### config.mk
export PLATFORM = ihp-sg13g2
export DESIGN_NAME = forward_pipe
export DESIGN_NICKNAME = d
export VERILOG_FILES = /design/src/rtl/cpu_pkg.sv /design/src/rtl/fwd_cmp.sv /design/src/rtl/forward_pipe.sv
export SDC_FILE = /design/constraint.sdc
export NUM_CORES = 1
export LEC_CHECK = 0
export BUFFER_PORTS_ARGS = -buffer_cell sg13g2_buf_4
export CAP_MARGIN = 10
export CORE_MARGIN = 20
export CORE_UTILIZATION = 45
export CTS_BUF_LIST = sg13g2_buf_8
export DETAILED_ROUTE_END_ITERATION = 10
export PLACE_DENSITY = 0.77
export SETUP_SLACK_MARGIN = 0.15
export SYNTH_ARGS = -nofsm -noshare
export SYNTH_HDL_FRONTEND = slang
export SYNTH_SLANG_ARGS = --single-unit
### constraint.sdc
create_clock -name clk_i -period 1 [get_ports clk_i]
set_input_delay 0.15 -clock clk_i [delete_from_list [all_inputs] [get_ports clk_i]]
set_output_delay 0.15 -clock clk_i [all_outputs]
set_load 0.01 [all_outputs]
### src/rtl/cpu_pkg.sv
// Shared constants for the forwarding pipeline: operand-select codes and
// default datapath/register-index widths.
package cpu_pkg;

  localparam int unsigned XLEN_DEF = 32;
  localparam int unsigned RW_DEF   = 5;

  localparam logic [1:0] FWD_RF    = 2'b00;
  localparam logic [1:0] FWD_WB    = 2'b01;
  localparam logic [1:0] FWD_EXMEM = 2'b10;

endpackage

### src/rtl/fwd_cmp.sv
// Per-operand forwarding comparator: picks the youngest in-flight writer of rs_i.
module fwd_cmp
  import cpu_pkg::*;
#(
  parameter int unsigned RW = RW_DEF
) (
  input  logic [RW-1:0] rs_i,
  input  logic [RW-1:0] exmem_rd_i,
  input  logic          exmem_regwrite_i,
  input  logic [RW-1:0] memwb_rd_i,
  input  logic          memwb_regwrite_i,
  output logic [1:0]    sel_o,
  output logic          exmem_hit_o
);

  logic memwb_hit;

  // x0 is hardwired to zero, so a write to it never produces a forward.
  assign exmem_hit_o = exmem_regwrite_i && (exmem_rd_i != '0) && (exmem_rd_i == rs_i);
  assign memwb_hit   = memwb_regwrite_i && (memwb_rd_i != '0) && (memwb_rd_i == rs_i);

  always_comb begin
    sel_o = FWD_RF;
    if (exmem_hit_o) begin
      sel_o = FWD_EXMEM;
    end else if (memwb_hit) begin
      sel_o = FWD_WB;
    end
  end

endmodule

### src/rtl/forward_pipe.sv
// EX/MEM and MEM/WB pipeline registers with operand-forwarding selects and
// load-use detection for the instruction currently in EX.
module forward_pipe
  import cpu_pkg::*;
#(
  parameter int unsigned XLEN = XLEN_DEF,
  parameter int unsigned RW   = RW_DEF
) (
  input  logic            clk_i,
  input  logic            rst_i,
  input  logic            stall_i,
  input  logic            bubble_i,
  input  logic [RW-1:0]   ex_rd_i,
  input  logic            ex_regwrite_i,
  input  logic            ex_memtoreg_i,
  input  logic [XLEN-1:0] ex_alu_i,
  input  logic [RW-1:0]   ex_rs1_i,
  input  logic [RW-1:0]   ex_rs2_i,
  input  logic [XLEN-1:0] mem_rdata_i,
  output logic [1:0]      fwd_a_o,
  output logic [1:0]      fwd_b_o,
  output logic [XLEN-1:0] exmem_data_o,
  output logic [XLEN-1:0] wb_data_o,
  output logic [RW-1:0]   wb_rd_o,
  output logic            wb_regwrite_o,
  output logic            load_use_o
);

  logic [RW-1:0]   exmem_rd_q, exmem_rd_d;
  logic            exmem_regwrite_q, exmem_regwrite_d;
  logic            exmem_memtoreg_q, exmem_memtoreg_d;
  logic [XLEN-1:0] exmem_alu_q, exmem_alu_d;
  logic [RW-1:0]   memwb_rd_q, memwb_rd_d;
  logic            memwb_regwrite_q, memwb_regwrite_d;
  logic [XLEN-1:0] memwb_data_q, memwb_data_d;

  logic hit_a, hit_b;

  // Stall overrides bubble; a bubble inserts an all-zero NOP into EX/MEM.
  always_comb begin
    exmem_rd_d       = exmem_rd_q;
    exmem_regwrite_d = exmem_regwrite_q;
    exmem_memtoreg_d = exmem_memtoreg_q;
    exmem_alu_d      = exmem_alu_q;
    memwb_rd_d       = memwb_rd_q;
    memwb_regwrite_d = memwb_regwrite_q;
    memwb_data_d     = memwb_data_q;
    if (!stall_i) begin
      memwb_rd_d       = exmem_rd_q;
      memwb_regwrite_d = exmem_regwrite_q;
      memwb_data_d     = exmem_memtoreg_q ? mem_rdata_i : exmem_alu_q;
      if (bubble_i) begin
        exmem_rd_d       = '0;
        exmem_regwrite_d = 1'b0;
        exmem_memtoreg_d = 1'b0;
        exmem_alu_d      = '0;
      end else begin
        exmem_rd_d       = ex_rd_i;
        exmem_regwrite_d = ex_regwrite_i;
        exmem_memtoreg_d = ex_memtoreg_i;
        exmem_alu_d      = ex_alu_i;
      end
    end
  end

  always_ff @(posedge clk_i) begin
    if (!rst_i) begin
      exmem_rd_q       <= '0;
      exmem_regwrite_q <= 1'b0;
      exmem_memtoreg_q <= 1'b0;
      exmem_alu_q      <= '0;
      memwb_rd_q       <= '0;
      memwb_regwrite_q <= 1'b0;
      memwb_data_q     <= '0;
    end else begin
      exmem_rd_q       <= exmem_rd_d;
      exmem_regwrite_q <= exmem_regwrite_d;
      exmem_memtoreg_q <= exmem_memtoreg_d;
      exmem_alu_q      <= exmem_alu_d;
      memwb_rd_q       <= memwb_rd_d;
      memwb_regwrite_q <= memwb_regwrite_d;
      memwb_data_q     <= memwb_data_d;
    end
  end

  fwd_cmp #(
    .RW(RW)
  ) u_fwd_a (
    .rs_i            (ex_rs1_i),
    .exmem_rd_i      (exmem_rd_q),
    .exmem_regwrite_i(exmem_regwrite_q),
    .memwb_rd_i      (memwb_rd_q),
    .memwb_regwrite_i(memwb_regwrite_q),
    .sel_o           (fwd_a_o),
    .exmem_hit_o     (hit_a)
  );

  fwd_cmp #(
    .RW(RW)
  ) u_fwd_b (
    .rs_i            (ex_rs2_i),
    .exmem_rd_i      (exmem_rd_q),
    .exmem_regwrite_i(exmem_regwrite_q),
    .memwb_rd_i      (memwb_rd_q),
    .memwb_regwrite_i(memwb_regwrite_q),
    .sel_o           (fwd_b_o),
    .exmem_hit_o     (hit_b)
  );

  // Load data is not ready until MEM completes; the hazard unit must stall.
  assign load_use_o    = exmem_memtoreg_q && (hit_a || hit_b);

  assign exmem_data_o  = exmem_alu_q;
  assign wb_data_o     = memwb_data_q;
  assign wb_rd_o       = memwb_rd_q;
  assign wb_regwrite_o = memwb_regwrite_q;

endmodule

### ihp-sg13g2_excerpts/config.mk
# From ihp-sg13g2/config.mk (excerpt)
# The design's config.mk overrides what is set with ?=.
export DONT_USE_CELLS += \
sg13g2_lgcp_1 \
sg13g2_sighold \
sg13g2_slgcp_1 \
sg13g2_dfrbp_2
export IO_PLACER_V ?= Metal2
export IO_PLACER_H ?= Metal3
export MIN_ROUTING_LAYER    ?= Metal2
export MAX_ROUTING_LAYER    ?= Metal5
### ihp-sg13g2_excerpts/tech.lef
# From ihp-sg13g2/lef/sg13g2_tech.lef (excerpt)
LAYER Metal2
  TYPE ROUTING ;
  DIRECTION VERTICAL ;
  PITCH 0.48 ;
  WIDTH 0.20 ;
END Metal2
LAYER Metal3
  TYPE ROUTING ;
  DIRECTION HORIZONTAL ;
  PITCH 0.42 ;
  WIDTH 0.20 ;
END Metal3
LAYER Metal4
  TYPE ROUTING ;
  DIRECTION VERTICAL ;
  PITCH 0.48 ;
  WIDTH 0.20 ;
END Metal4
LAYER Metal5
  TYPE ROUTING ;
  DIRECTION HORIZONTAL ;
  PITCH 0.42 ;
  WIDTH 0.20 ;
END Metal5
# From ihp-sg13g2/lef/sg13g2_stdcell.lef (excerpt)
SITE CoreSite
  CLASS CORE ;
  SIZE 0.48 BY 3.78 ;
END CoreSite
### ihp-sg13g2_excerpts/setRC.tcl
# From ihp-sg13g2/setRC.tcl (excerpt)
# Resistance in kohm and capacitance in pF, per um of wire. Final timing uses extracted values instead.
set_layer_rc -layer Metal2 -resistance 2.53519E-03 -capacitance 1.69121E-04
set_layer_rc -layer Metal3 -resistance 1.54329E-03 -capacitance 1.82832E-04
set_layer_rc -layer Metal4 -resistance 6.31424E-04 -capacitance 1.66454E-04
set_layer_rc -layer Metal5 -resistance 6.84051E-04 -capacitance 8.57431E-05
set_wire_rc -signal -resistance 2.07259E-03 -capacitance 1.73072E-04
set_wire_rc -clock -resistance 2.48603E-03 -capacitance 1.44812E-04
### ihp-sg13g2_excerpts/cells.lib
/* Parts of the Liberty data used for synthesis and timing (excerpt, values as in the source). It
   holds, for a selection of cell families, the type with the most total area after synthesis of the
   first run. Some cells of the worst setup path after layout of the first run are included. Delay
   tables are given for some arcs of that path, cut to the rows and columns near its slews and
   loads. Further tables are examples, with their first few index points only. Other cells,
   attributes and tables are omitted. */
/* ihp-sg13g2/lib/sg13g2_stdcell_typ_1p20V_25C.lib */
library (sg13g2_stdcell_typ_1p20V_25C) {
  delay_model : table_lookup;
  capacitive_load_unit (1,pf);
  leakage_power_unit : "1pW";
  time_unit : "1ns";
  voltage_unit : "1V";
  input_threshold_pct_fall : 50;
  input_threshold_pct_rise : 50;
  nom_temperature : 25;
  nom_voltage : 1.2;
  output_threshold_pct_fall : 50;
  output_threshold_pct_rise : 50;
  slew_lower_threshold_pct_fall : 20;
  slew_lower_threshold_pct_rise : 20;
  slew_upper_threshold_pct_fall : 80;
  slew_upper_threshold_pct_rise : 80;
  operating_conditions (sg13g2_stdcell_typ_1p20V_25C) {
    process : 1;
    temperature : 25;
    voltage : 1.2;
  }
  lu_table_template (TIMING_DELAY_7x7ds1) {
    variable_1 : input_net_transition;
    variable_2 : total_output_net_capacitance;
  }
  power_lut_template (passive_POWER_7x1ds1) {
    variable_1 : input_transition_time;
  }
  cell (sg13g2_a22oi_1) {
    area : 10.8486;
    cell_leakage_power : 138.865;
    pin (Y) {
      direction : "output";
      function : "!((A1*A2)+(B1*B2))";
    }
    pin (A1) {
      direction : "input";
      capacitance : 0.00310361;
    }
    pin (A2) {
      direction : "input";
      capacitance : 0.00309569;
    }
    pin (B1) {
      direction : "input";
      capacitance : 0.00303787;
    }
    pin (B2) {
      direction : "input";
      capacitance : 0.00301539;
    }
  }
  cell (sg13g2_and2_1) {
    area : 9.072;
    cell_leakage_power : 137.61;
    pin (X) {
      direction : "output";
      function : "(A*B)";
    }
    pin (A) {
      direction : "input";
      capacitance : 0.00254256;
    }
    pin (B) {
      direction : "input";
      capacitance : 0.00253612;
    }
  }
  cell (sg13g2_buf_2) {
    area : 9.072;
    pin (X) {
      direction : "output";
      function : "A";
      timing () {
        related_pin : "A";
        timing_sense : positive_unate;
        timing_type : combinational;
        cell_rise (TIMING_DELAY_7x7ds1) {
          index_1 ("0.0186, 0.0966, 0.174");
          index_2 ("0.001, 0.0468, 0.078");
          values ( \
            "0.0560683, 0.126202, 0.169967", \
            "0.0935084, 0.164723, 0.20844", \
            "0.117733, 0.190429, 0.234213" \
          );
        }
      }
    }
    pin (A) {
      direction : "input";
      capacitance : 0.00261926;
    }
  }
  cell (sg13g2_buf_4) {
    area : 14.5152;
    pin (X) {
      direction : "output";
      function : "A";
      timing () {
        related_pin : "A";
        timing_sense : positive_unate;
        timing_type : combinational;
        cell_rise (TIMING_DELAY_7x7ds1) {
          index_1 ("0.0966, 0.174, 0.3294");
          index_2 ("0.001, 0.0936");
          values ( \
            "0.112562, 0.189354", \
            "0.142069, 0.221334", \
            "0.186016, 0.270647" \
          );
        }
      }
    }
    pin (A) {
      direction : "input";
      capacitance : 0.00370215;
    }
  }
  cell (sg13g2_dfrbpq_1) {
    area : 48.9888;
    cell_leakage_power : 510.516;
    pin (Q) {
      direction : "output";
      function : "IQ";
    }
    pin (CLK) {
      direction : "input";
      capacitance : 0.00276968;
      internal_power () {
        rise_power (passive_POWER_7x1ds1) {
          index_1 ("0.0186, 0.0966, 0.174");
          values ( \
            "0.0110468, 0.0106605, 0.0106869" \
          );
        }
      }
    }
    pin (D) {
      direction : "input";
      capacitance : 0.00141962;
    }
    pin (RESET_B) {
      direction : "input";
      capacitance : 0.00508666;
    }
    ff (IQ,IQN) {
      clear : "RESET_B'";
      clocked_on : "CLK";
      next_state : "D";
    }
  }
  cell (sg13g2_dfrbpq_2) {
    area : 50.8032;
    pin (Q) {
      direction : "output";
      function : "IQ";
      timing () {
        related_pin : "CLK";
        timing_sense : non_unate;
        timing_type : rising_edge;
        cell_fall (TIMING_DELAY_7x7ds1) {
          index_1 ("0.0186, 0.0966, 0.174");
          index_2 ("0.001, 0.0468, 0.078");
          values ( \
            "0.166796, 0.229169, 0.264228", \
            "0.204373, 0.266674, 0.301771", \
            "0.229688, 0.291984, 0.327085" \
          );
        }
      }
    }
    pin (CLK) {
      direction : "input";
      capacitance : 0.00277906;
    }
    pin (D) {
      direction : "input";
      capacitance : 0.00142328;
    }
    pin (RESET_B) {
      direction : "input";
      capacitance : 0.00513072;
    }
    ff (IQ,IQN) {
      clear : "RESET_B'";
      clocked_on : "CLK";
      next_state : "D";
    }
  }
  cell (sg13g2_nor2b_1) {
    area : 9.072;
    cell_leakage_power : 130.258;
    pin (Y) {
      direction : "output";
      function : "!(A+!B_N)";
    }
    pin (A) {
      direction : "input";
      capacitance : 0.00292348;
    }
    pin (B_N) {
      direction : "input";
      capacitance : 0.00226593;
    }
  }
  cell (sg13g2_nor4_2) {
    area : 21.7728;
    pin (Y) {
      direction : "output";
      function : "!(A+B+C+D)";
      timing () {
        related_pin : "B";
        timing_sense : negative_unate;
        timing_type : combinational;
        cell_fall (TIMING_DELAY_7x7ds1) {
          index_1 ("0.0186, 0.0966");
          index_2 ("0.001, 0.0468");
          values ( \
            "0.028477, 0.0832335", \
            "0.0602531, 0.130685" \
          );
        }
      }
      timing () {
        related_pin : "D";
        timing_sense : negative_unate;
        timing_type : combinational;
        cell_rise (TIMING_DELAY_7x7ds1) {
          index_1 ("0.0186, 0.0966, 0.174");
          index_2 ("0.001, 0.0468");
          values ( \
            "0.0622659, 0.339914", \
            "0.0865372, 0.365531", \
            "0.10441, 0.392836" \
          );
        }
      }
    }
    pin (A) {
      direction : "input";
      capacitance : 0.00575888;
    }
    pin (B) {
      direction : "input";
      capacitance : 0.00571716;
    }
    pin (C) {
      direction : "input";
      capacitance : 0.00567206;
    }
    pin (D) {
      direction : "input";
      capacitance : 0.00553397;
    }
  }
  cell (sg13g2_o21ai_1) {
    area : 9.072;
    pin (Y) {
      direction : "output";
      function : "!((A1+A2)*B1)";
      timing () {
        related_pin : "A2";
        timing_sense : negative_unate;
        timing_type : combinational;
        cell_rise (TIMING_DELAY_7x7ds1) {
          index_1 ("0.0186, 0.0966");
          index_2 ("0.001, 0.0234, 0.039");
          values ( \
            "0.0584838, 0.216364, 0.323736", \
            "0.0878974, 0.251992, 0.359716" \
          );
        }
      }
    }
    pin (A1) {
      direction : "input";
      capacitance : 0.00337155;
    }
    pin (A2) {
      direction : "input";
      capacitance : 0.0033406;
    }
    pin (B1) {
      direction : "input";
      capacitance : 0.00320963;
    }
  }
  cell (sg13g2_or4_1) {
    area : 14.5152;
    pin (X) {
      direction : "output";
      function : "(A+B+C+D)";
      timing () {
        related_pin : "A";
        timing_sense : positive_unate;
        timing_type : combinational;
        cell_fall (TIMING_DELAY_7x7ds1) {
          index_1 ("0.0186, 0.0966");
          index_2 ("0.001, 0.0234");
          values ( \
            "0.186325, 0.273292", \
            "0.21251, 0.299456" \
          );
        }
      }
    }
    pin (A) {
      direction : "input";
      capacitance : 0.00258785;
    }
    pin (B) {
      direction : "input";
      capacitance : 0.00249715;
    }
    pin (C) {
      direction : "input";
      capacitance : 0.00246439;
    }
    pin (D) {
      direction : "input";
      capacitance : 0.00238229;
    }
  }
}
== The excerpt's cells in the synthesized netlist of the first run ==
{| class="wikitable"
|+ Cells by type
! cell type !! number !! total area (um^2)
|-
| dfrbpq_1 || 77 || 3,772.1
|-
| and2_1 || 70 || 635.0
|-
| a22oi_1 || 38 || 412.2
|-
| nor2b_1 || 39 || 353.8
|-
| o21ai_1 || 34 || 308.4
|-
| nor4_2 || 4 || 87.1
|-
| or4_1 || 4 || 58.1
|-
| buf_2 || 5 || 45.4
|-
| types not in the excerpt (14) || 130 || 1,233.8
|-
| total || 401 || 6,906.0
|}

== Worst setup path after layout of the first run, arc by arc ==
Extracted parasitics: loads include the wires, and delays are computed at the effective capacitance, not at the whole load.

* Path kind: reg2out
* Launch clock arrival: 0.2168 ns

{| class="wikitable"
|+ Arc by arc
! cell type !! arc !! transitions !! input wire delay (ns) !! slew at the input (ns) !! fanout !! load capacitance (pF) !! cell delay (ns) !! output arrival (ns)
|-
| dfrbpq_2 || CLK -> Q || rise -> fall || 0.0000 || 0.0271 || 3 || 0.0125 || 0.1865 || 0.4034
|-
| or4_1 || A -> X || fall -> fall || 0.0002 || 0.0325 || 1 || 0.0045 || 0.2044 || 0.6080
|-
| o21ai_1 || A2 -> Y || fall -> rise || 0.0000 || 0.0457 || 1 || 0.0048 || 0.0957 || 0.7037
|-
| buf_2 || A -> X || rise -> rise || 0.0000 || 0.0848 || 3 || 0.0169 || 0.1124 || 0.8162
|-
| nor4_2 || B -> Y || rise -> fall || 0.0001 || 0.0464 || 2 || 0.0104 || 0.0522 || 0.8685
|-
| nor4_2 || D -> Y || fall -> rise || 0.0001 || 0.0525 || 1 || 0.0043 || 0.0928 || 0.9614
|-
| buf_4 || A -> X || rise -> rise || 0.0000 || 0.1015 || 1 || 0.0143 || 0.1254 || 1.0869
|}

* Data arrival time: 1.0871 ns
* Required time: 0.8500 ns
* Path slack: -0.2371 ns

==> run metrics, run 1 <==
status=finished, violations left; violations in the final reports=max-fanout violations, negative setup slack; crit path kind=flip-flop to output port; number of primary I/O pins=160; syn_area_per_cell=17.2 um2; clock-pin transition on the worst setup and hold timing paths=30 ps; post-route cell area=11200 um2; sequential area share after synthesis=54.6%; share of layout cells above drive strength 1=35.7%; Critical-path top delay cell=sg13g2_or4_1; area leader, netlist=sg13g2_dfrbpq_1; switching share of power=17.2%; Clock Sinks=77; total vias in the final route=3611; gate count of the mapped netlist=401; number of buffers created by CTS=17; core area=14900 um2; Routability Congestion=0.589; hpwl dp=14.8 mm; sequential fraction of design power=59.6%; # rows=32; Pins Over Slew Limit=0; Critical Path Max Stage Delay=200 ps; area fraction of the dominant cell type after synthesis=54.6%; vias per std cell=5.11; worst-skew pair later-pin latency=220 ps; number of antenna cells inserted=0; combined area of the multi-input logic cells=3000 um2; Top delay family on crit path=simple AND/OR/NAND/NOR gates; max_slew headroom=93.2%; height of the chip=164 um; max-fanout violation count=1; count of state elements after synthesis=77; CTS max path bufs=2; critical path peak fanout=3; most common cell in the synthesized netlist=sg13g2_dfrbpq_1; RSZ-0062 raised after global routing=yes; switching component of the power=1.25 mW; CTS tree=built; wire length of the first global-routing pass=27.2 mm; vias in the first global route=3862; Distinct cells, synth=22; Clock Skew=5.51 ps; number of buffers and inverters on the critical path=2; Final ANT Viol Nets=0; tap cells=0; worst min-delay path category=input port to flip-flop; final worst slack=-237 ps; required time worst endpoint=850 ps; static leakage=338 nW; top_reg_cell synth=sg13g2_dfrbpq_1; antenna violations before repair=0; cells along the critical path=or4_1 > o21ai_1 > buf_2 > nor4_2 > nor4_2 > buf_4; Final Routed Wirelength=17.9 mm; fraction of power consumed by combinational cells=10.7%; power density over cell area=653 nW/um2; Clock power frac=29.7%; total grt overflow=0; category of the worst setup path capture point=output port; area of the die=26900 um2; number of warning messages in the yosys log=1; die width=164 um; port buffer count=159; Area contributors post-synth=sg13g2_dfrbpq_1 (55%), sg13g2_and2_1 (9.2%), sg13g2_a22oi_1 (6.0%); NumNets Final=778; top cells by count, synth=sg13g2_dfrbpq_1 (77), sg13g2_and2_1 (70), sg13g2_nor2b_1 (39), sg13g2_a22oi_1 (38); combined flip-flop and latch cell area=3790 um2; DRC violation total after the first TritonRoute iteration=150; count of final setup violators=5; transition time at the pin with the least slew margin=171 ps; effective utilization at floorplan=46.3%; minimum period implied by the final worst setup slack=1240 ps; number of filler instances in the final layout=652; DRC violation count after routing=0; IR drop worst, VDD=33700 uV; final number of hold-violating endpoints=0; drt wl/cell=25.4 um; global-route usage over all layers=9.08%; PnR Total Power=7.29 mW; Tcrit/Tclk final=124%; crit path launch type=flip-flop; highest achievable clock rate=808 MHz; post-cts hold buffer count=0; Placed Instance Area=10200 um2; number of detailed-routing iterations run before antenna repair=4; dominant cell type by count on the critical path=sg13g2_nor4_2; combined area of all synthesized cells=6910 um2; data arrival time at the worst-slack endpoint=1090 ps; cell internal pwr=6.04 mW; maximum level of the CTS H-tree=4; area added between synthesis and finish=61.6%; maximum capacitance violations=0; CTS Root Cell=sg13g2_buf_8; pin count of the biggest net entering global routing=17
layout make-up:
| cell class | count | area share [%] |
|---|---|---|
| inverter | 2 | 0.114 |
| tie | 77 | 5.00 |
| clock buffer | 17 | 3.59 |
| sequential | 77 | 33.9 |
| multi-input combinational | 288 | 26.9 |
| clock inverter | 15 | 0.731 |
| timing repair buffer | 230 | 29.8 |
what timing repair did:
item,in CTS,in global routing
setup buffers,2,2
gates resized for setup,28,35
endpoints found under the setup margin,32,34
pin swaps,9,19
gates cloned,0,0
flip-flops by register name, indices dropped and copies added, names as in the netlist:
name,cells
wb_rd_o,5
exmem_memtoreg_q,1
wb_data_o,32
exmem_rd_q,5
exmem_regwrite_q,1
exmem_data_o,32
wb_regwrite_o,1
metrics by stage:
stage	setup slack (ps)	setup TNS [ps]	std cells	hold slack [ps]	utilization [%]
after floorplan	97.0	0	477	272	-
after detailed placement	-40.1	-96.8	670	340	68.1
final	-237	-1020	706	113	74.8
after global routing	-302	-1400	706	88.8	74.8
after global placement	-18.9	-36.9	668	330	68.0
after CTS	-237	-1050	704	102	72.9
per-layer routing:
layer | up-vias | global-route usage [%] | routed length, um
Metal2 | 1607 | 23.7 | 9910
Metal1 | 1952 | - | -
Metal4 | 0 | 0.0857 | 347
Metal3 | 52 | 13.7 | 7670
Metal5 | - | 0 | 0
power groups by stage:
| stage | clock network (mW) | registers [mW] | logic [mW] |
|---|---|---|---|
| finish | 2.16 | 4.34 | 0.780 |
| global route | 2.31 | 4.35 | 0.844 |
| CTS | 2.18 | 4.34 | 0.744 |
| detailed placement | 0 | 4.38 | 0.711 |
| global placement | 0 | 4.37 | 0.697 |
| floorplan | 0 | 4.38 | 0.282 |
cell usage in the layout, fill, tap and decap left out:
cell type | Yosys | routed
sg13g2_dfrbpq_1 | 77 | 68
sg13g2_and2_1 | 70 | 70
sg13g2_buf_2 | 5 | 18
sg13g2_or3_1 | 2 | 2
sg13g2_dfrbpq_2 | 0 | 9
sg13g2_xnor2_1 | 6 | 6
sg13g2_a22oi_1 | 38 | 38
sg13g2_inv_1 | 2 | 16
sg13g2_nor2b_1 | 39 | 39
sg13g2_nand2_1 | 32 | 32
sg13g2_nor4_2 | 4 | 4
sg13g2_nand3_1 | 2 | 2
sg13g2_xor2_1 | 14 | 14
sg13g2_nor2_1 | 1 | 1
sg13g2_o21ai_1 | 34 | 34
sg13g2_a21oi_1 | 34 | 10
sg13g2_inv_2 | 0 | 1
sg13g2_buf_16 | 0 | 8
sg13g2_tiehi | 1 | 77
sg13g2_buf_8 | 0 | 27
sg13g2_a21oi_2 | 0 | 24
sg13g2_mux2_1 | 5 | 5
sg13g2_mux2_2 | 1 | 1
sg13g2_buf_4 | 0 | 159
sg13g2_or2_2 | 1 | 1
sg13g2_buf_1 | 28 | 35
sg13g2_or4_1 | 4 | 4
sg13g2_nor3_1 | 1 | 1
logic make-up after synthesis:
group                  share of synthesized area, %
other                                         0.105
AO/OA/AOI/OAI                                  14.9
multiplexers                                   1.60
buffers and inverters                          3.76
AND/OR/NAND/NOR                                20.8
XOR/XNOR                                       4.20
flip-flops                                     54.6
final timing paths:
kind,start,end,slack [ps],cells after the start
setup / recovery,exmem_rd_q[1],fwd_b_o[0],-240,6
hold / removal,rst_i,exmem_data_o[15],110,2
setup reg to reg,exmem_memtoreg_q,wb_data_o[20],110,7
hold reg to reg,exmem_data_o[16],exmem_data_o[16],350,2
No activity file was read; power rests on OpenSTA's default activity.
==> inputs of run 2 (changes only) <==
Settings changed: CORE_UTILIZATION 45 to 46, PLACE_DENSITY 0.77 to 0.79.
==> run metrics, run 2 (synthesis results as in run 1) <==
final worst slack=-254 ps; count of final setup violators=5; drt wl/cell=26.0 um; critical path peak fanout=3; minimum period implied by the final worst setup slack=1250 ps; vias in the first global route=3877; CTS tree=built; number of antenna cells inserted=0; top library cells by usage in the layout, fill and taps aside=sg13g2_buf_4 (165), sg13g2_tiehi (77), sg13g2_and2_1 (70); most common library cell in the layout ignoring fill and taps=sg13g2_buf_4; number of instances on the worst hold path=2; number of detailed-routing iterations run before antenna repair=4; combined flip-flop and latch cell area=3790 um2; maximum capacitance violations=0; Critical R2R Capture=wb_data_o[26]; Min Hold Slack=108 ps; number of buffers created by CTS=17; crit path launch=exmem_rd_q[1]; pre-CTS WS=-30.0 ps; power density over cell area=652 nW/um2; total grt overflow=0; Clock Skew=4.75 ps; Final ANT Viol Nets=0; Tcrit/Tclk final=125%; global-route usage over all layers=9.32%; share of layout cells above drive strength 1=36.0%; top routing layer in use=Metal4; CTS max path bufs=2; area of the die=26400 um2; number of filler instances in the final layout=574; maximum level of the CTS H-tree=4; wire length of the first global-routing pass=27.5 mm; max-fanout violation count=1; height of the chip=163 um; number of primary I/O pins=160; setup slack of the most critical reg-to-reg path=80 ps; static leakage=305 nW; core area=14300 um2; crit path kind=flip-flop to output port; hpwl dp=14.6 mm; worst-skew pair later-pin latency=230 ps; port buffer count=159; worst min-delay path endpoint=exmem_data_o[21]; violations in the final reports=max-fanout violations, negative setup slack; highest achievable clock rate=798 MHz; IR drop worst, VDD=8860 uV; Metal3 wire length=7.76 mm; die width=163 um; pin count of the biggest net entering global routing=17; post-cts hold buffer count=0; Clock Sinks=77; max_slew headroom=93.3%; area added between synthesis and finish=61.5%; required time worst endpoint=850 ps; DRC violation count after routing=0; final number of hold-violating endpoints=0; detailed-routing wirelength on Metal2=10.2 mm; combined area of the multi-input logic cells=3050 um2; Final Routed Wirelength=18.5 mm; worst min-delay path category=input port to flip-flop; CTS Root Cell=sg13g2_buf_8; total vias in the final route=3747; clock-pin transition on the worst setup and hold timing paths=30 ps; Routability Congestion=0.566; DRC violation total after the first TritonRoute iteration=166; category of the worst setup path capture point=output port; NumNets Final=784; # rows=31; crit path launch type=flip-flop; Hold Crit Start=rst_i; launch instance of the worst register-to-register path=exmem_memtoreg_q; transition time at the pin with the least slew margin=169 ps; tap cells=0; path depth of the worst reg2reg path=7; antenna violations before repair=0; effective utilization at floorplan=48.3%; status=finished, violations left; vias per std cell=5.27; Metal4 wire length=568 um; Pins Over Slew Limit=0; RSZ-0062 raised after global routing=yes; data arrival time at the worst-slack endpoint=1100 ps
## run 2: where the power goes
| group | total, mW | switching [mW] | internal (mW) |
|---|---|---|---|
| Sequential | 4.35 | 0.0527 | 4.29 |
| Combinational | 0.781 | 0.326 | 0.455 |
| Clock | 2.15 | 0.866 | 1.28 |
| Total | 7.27 | 1.25 | 6.03 |
## run 2: repair_timing
action / CTS / global route
pin swaps: 8 / 19
setup endpoints to repair: 37 / 36
setup buffers: 0 / 1
gates resized for setup: 28 / 46
## run 2: routing by layer
metal   vias up  GRT usage [%]
Metal1     1960              -
Metal2     1693           24.5
Metal3       94           13.9
Metal4        0          0.156
Metal5        -              0
## run 2: layout make-up
cell class,instances,share of cell area (%)
clock buffers,17,3.59
clock inverters,14,0.683
inverters,2,0.146
multi-input cells,288,27.3
flip-flops and latches,77,34.0
tie cells,77,5.01
repair buffers,236,29.3
## run 2: worst max-delay path by stage
stage / to / slack [ps]
2_1_floorplan: fwd_a_o[0] / 100
3_5_place_dp: fwd_a_o[1] / -30
3_3_place_gp: fwd_a_o[1] / -20
5_1_grt: fwd_a_o[0] / -350
6_report: fwd_a_o[0] / -250
4_1_cts: fwd_a_o[0] / -270
## run 2: metrics by stage
stage | TNS (ps) | util [%] | total power [mW] | cells | area (um2)
after detailed placement | -75.6 | 71.0 | 5.08 | 679 | 10100
after global routing | -1610 | 78.1 | 7.49 | 711 | 11200
after global placement | -18.1 | 71.0 | 5.06 | 679 | 10100
final | -1170 | 78.1 | 7.27 | 711 | 11200
after floorplan | 0 | - | 4.66 | 477 | 7470
after CTS | -1220 | 75.7 | 7.25 | 710 | 10800
## run 2: worst max-delay path, cell delays in order, from the launching register on
cell,delay [ps]
sg13g2_dfrbpq_2,180
sg13g2_or4_1,200
sg13g2_o21ai_1,90
sg13g2_buf_2,110
sg13g2_nor4_2,50
sg13g2_nor4_2,110
sg13g2_buf_4,130
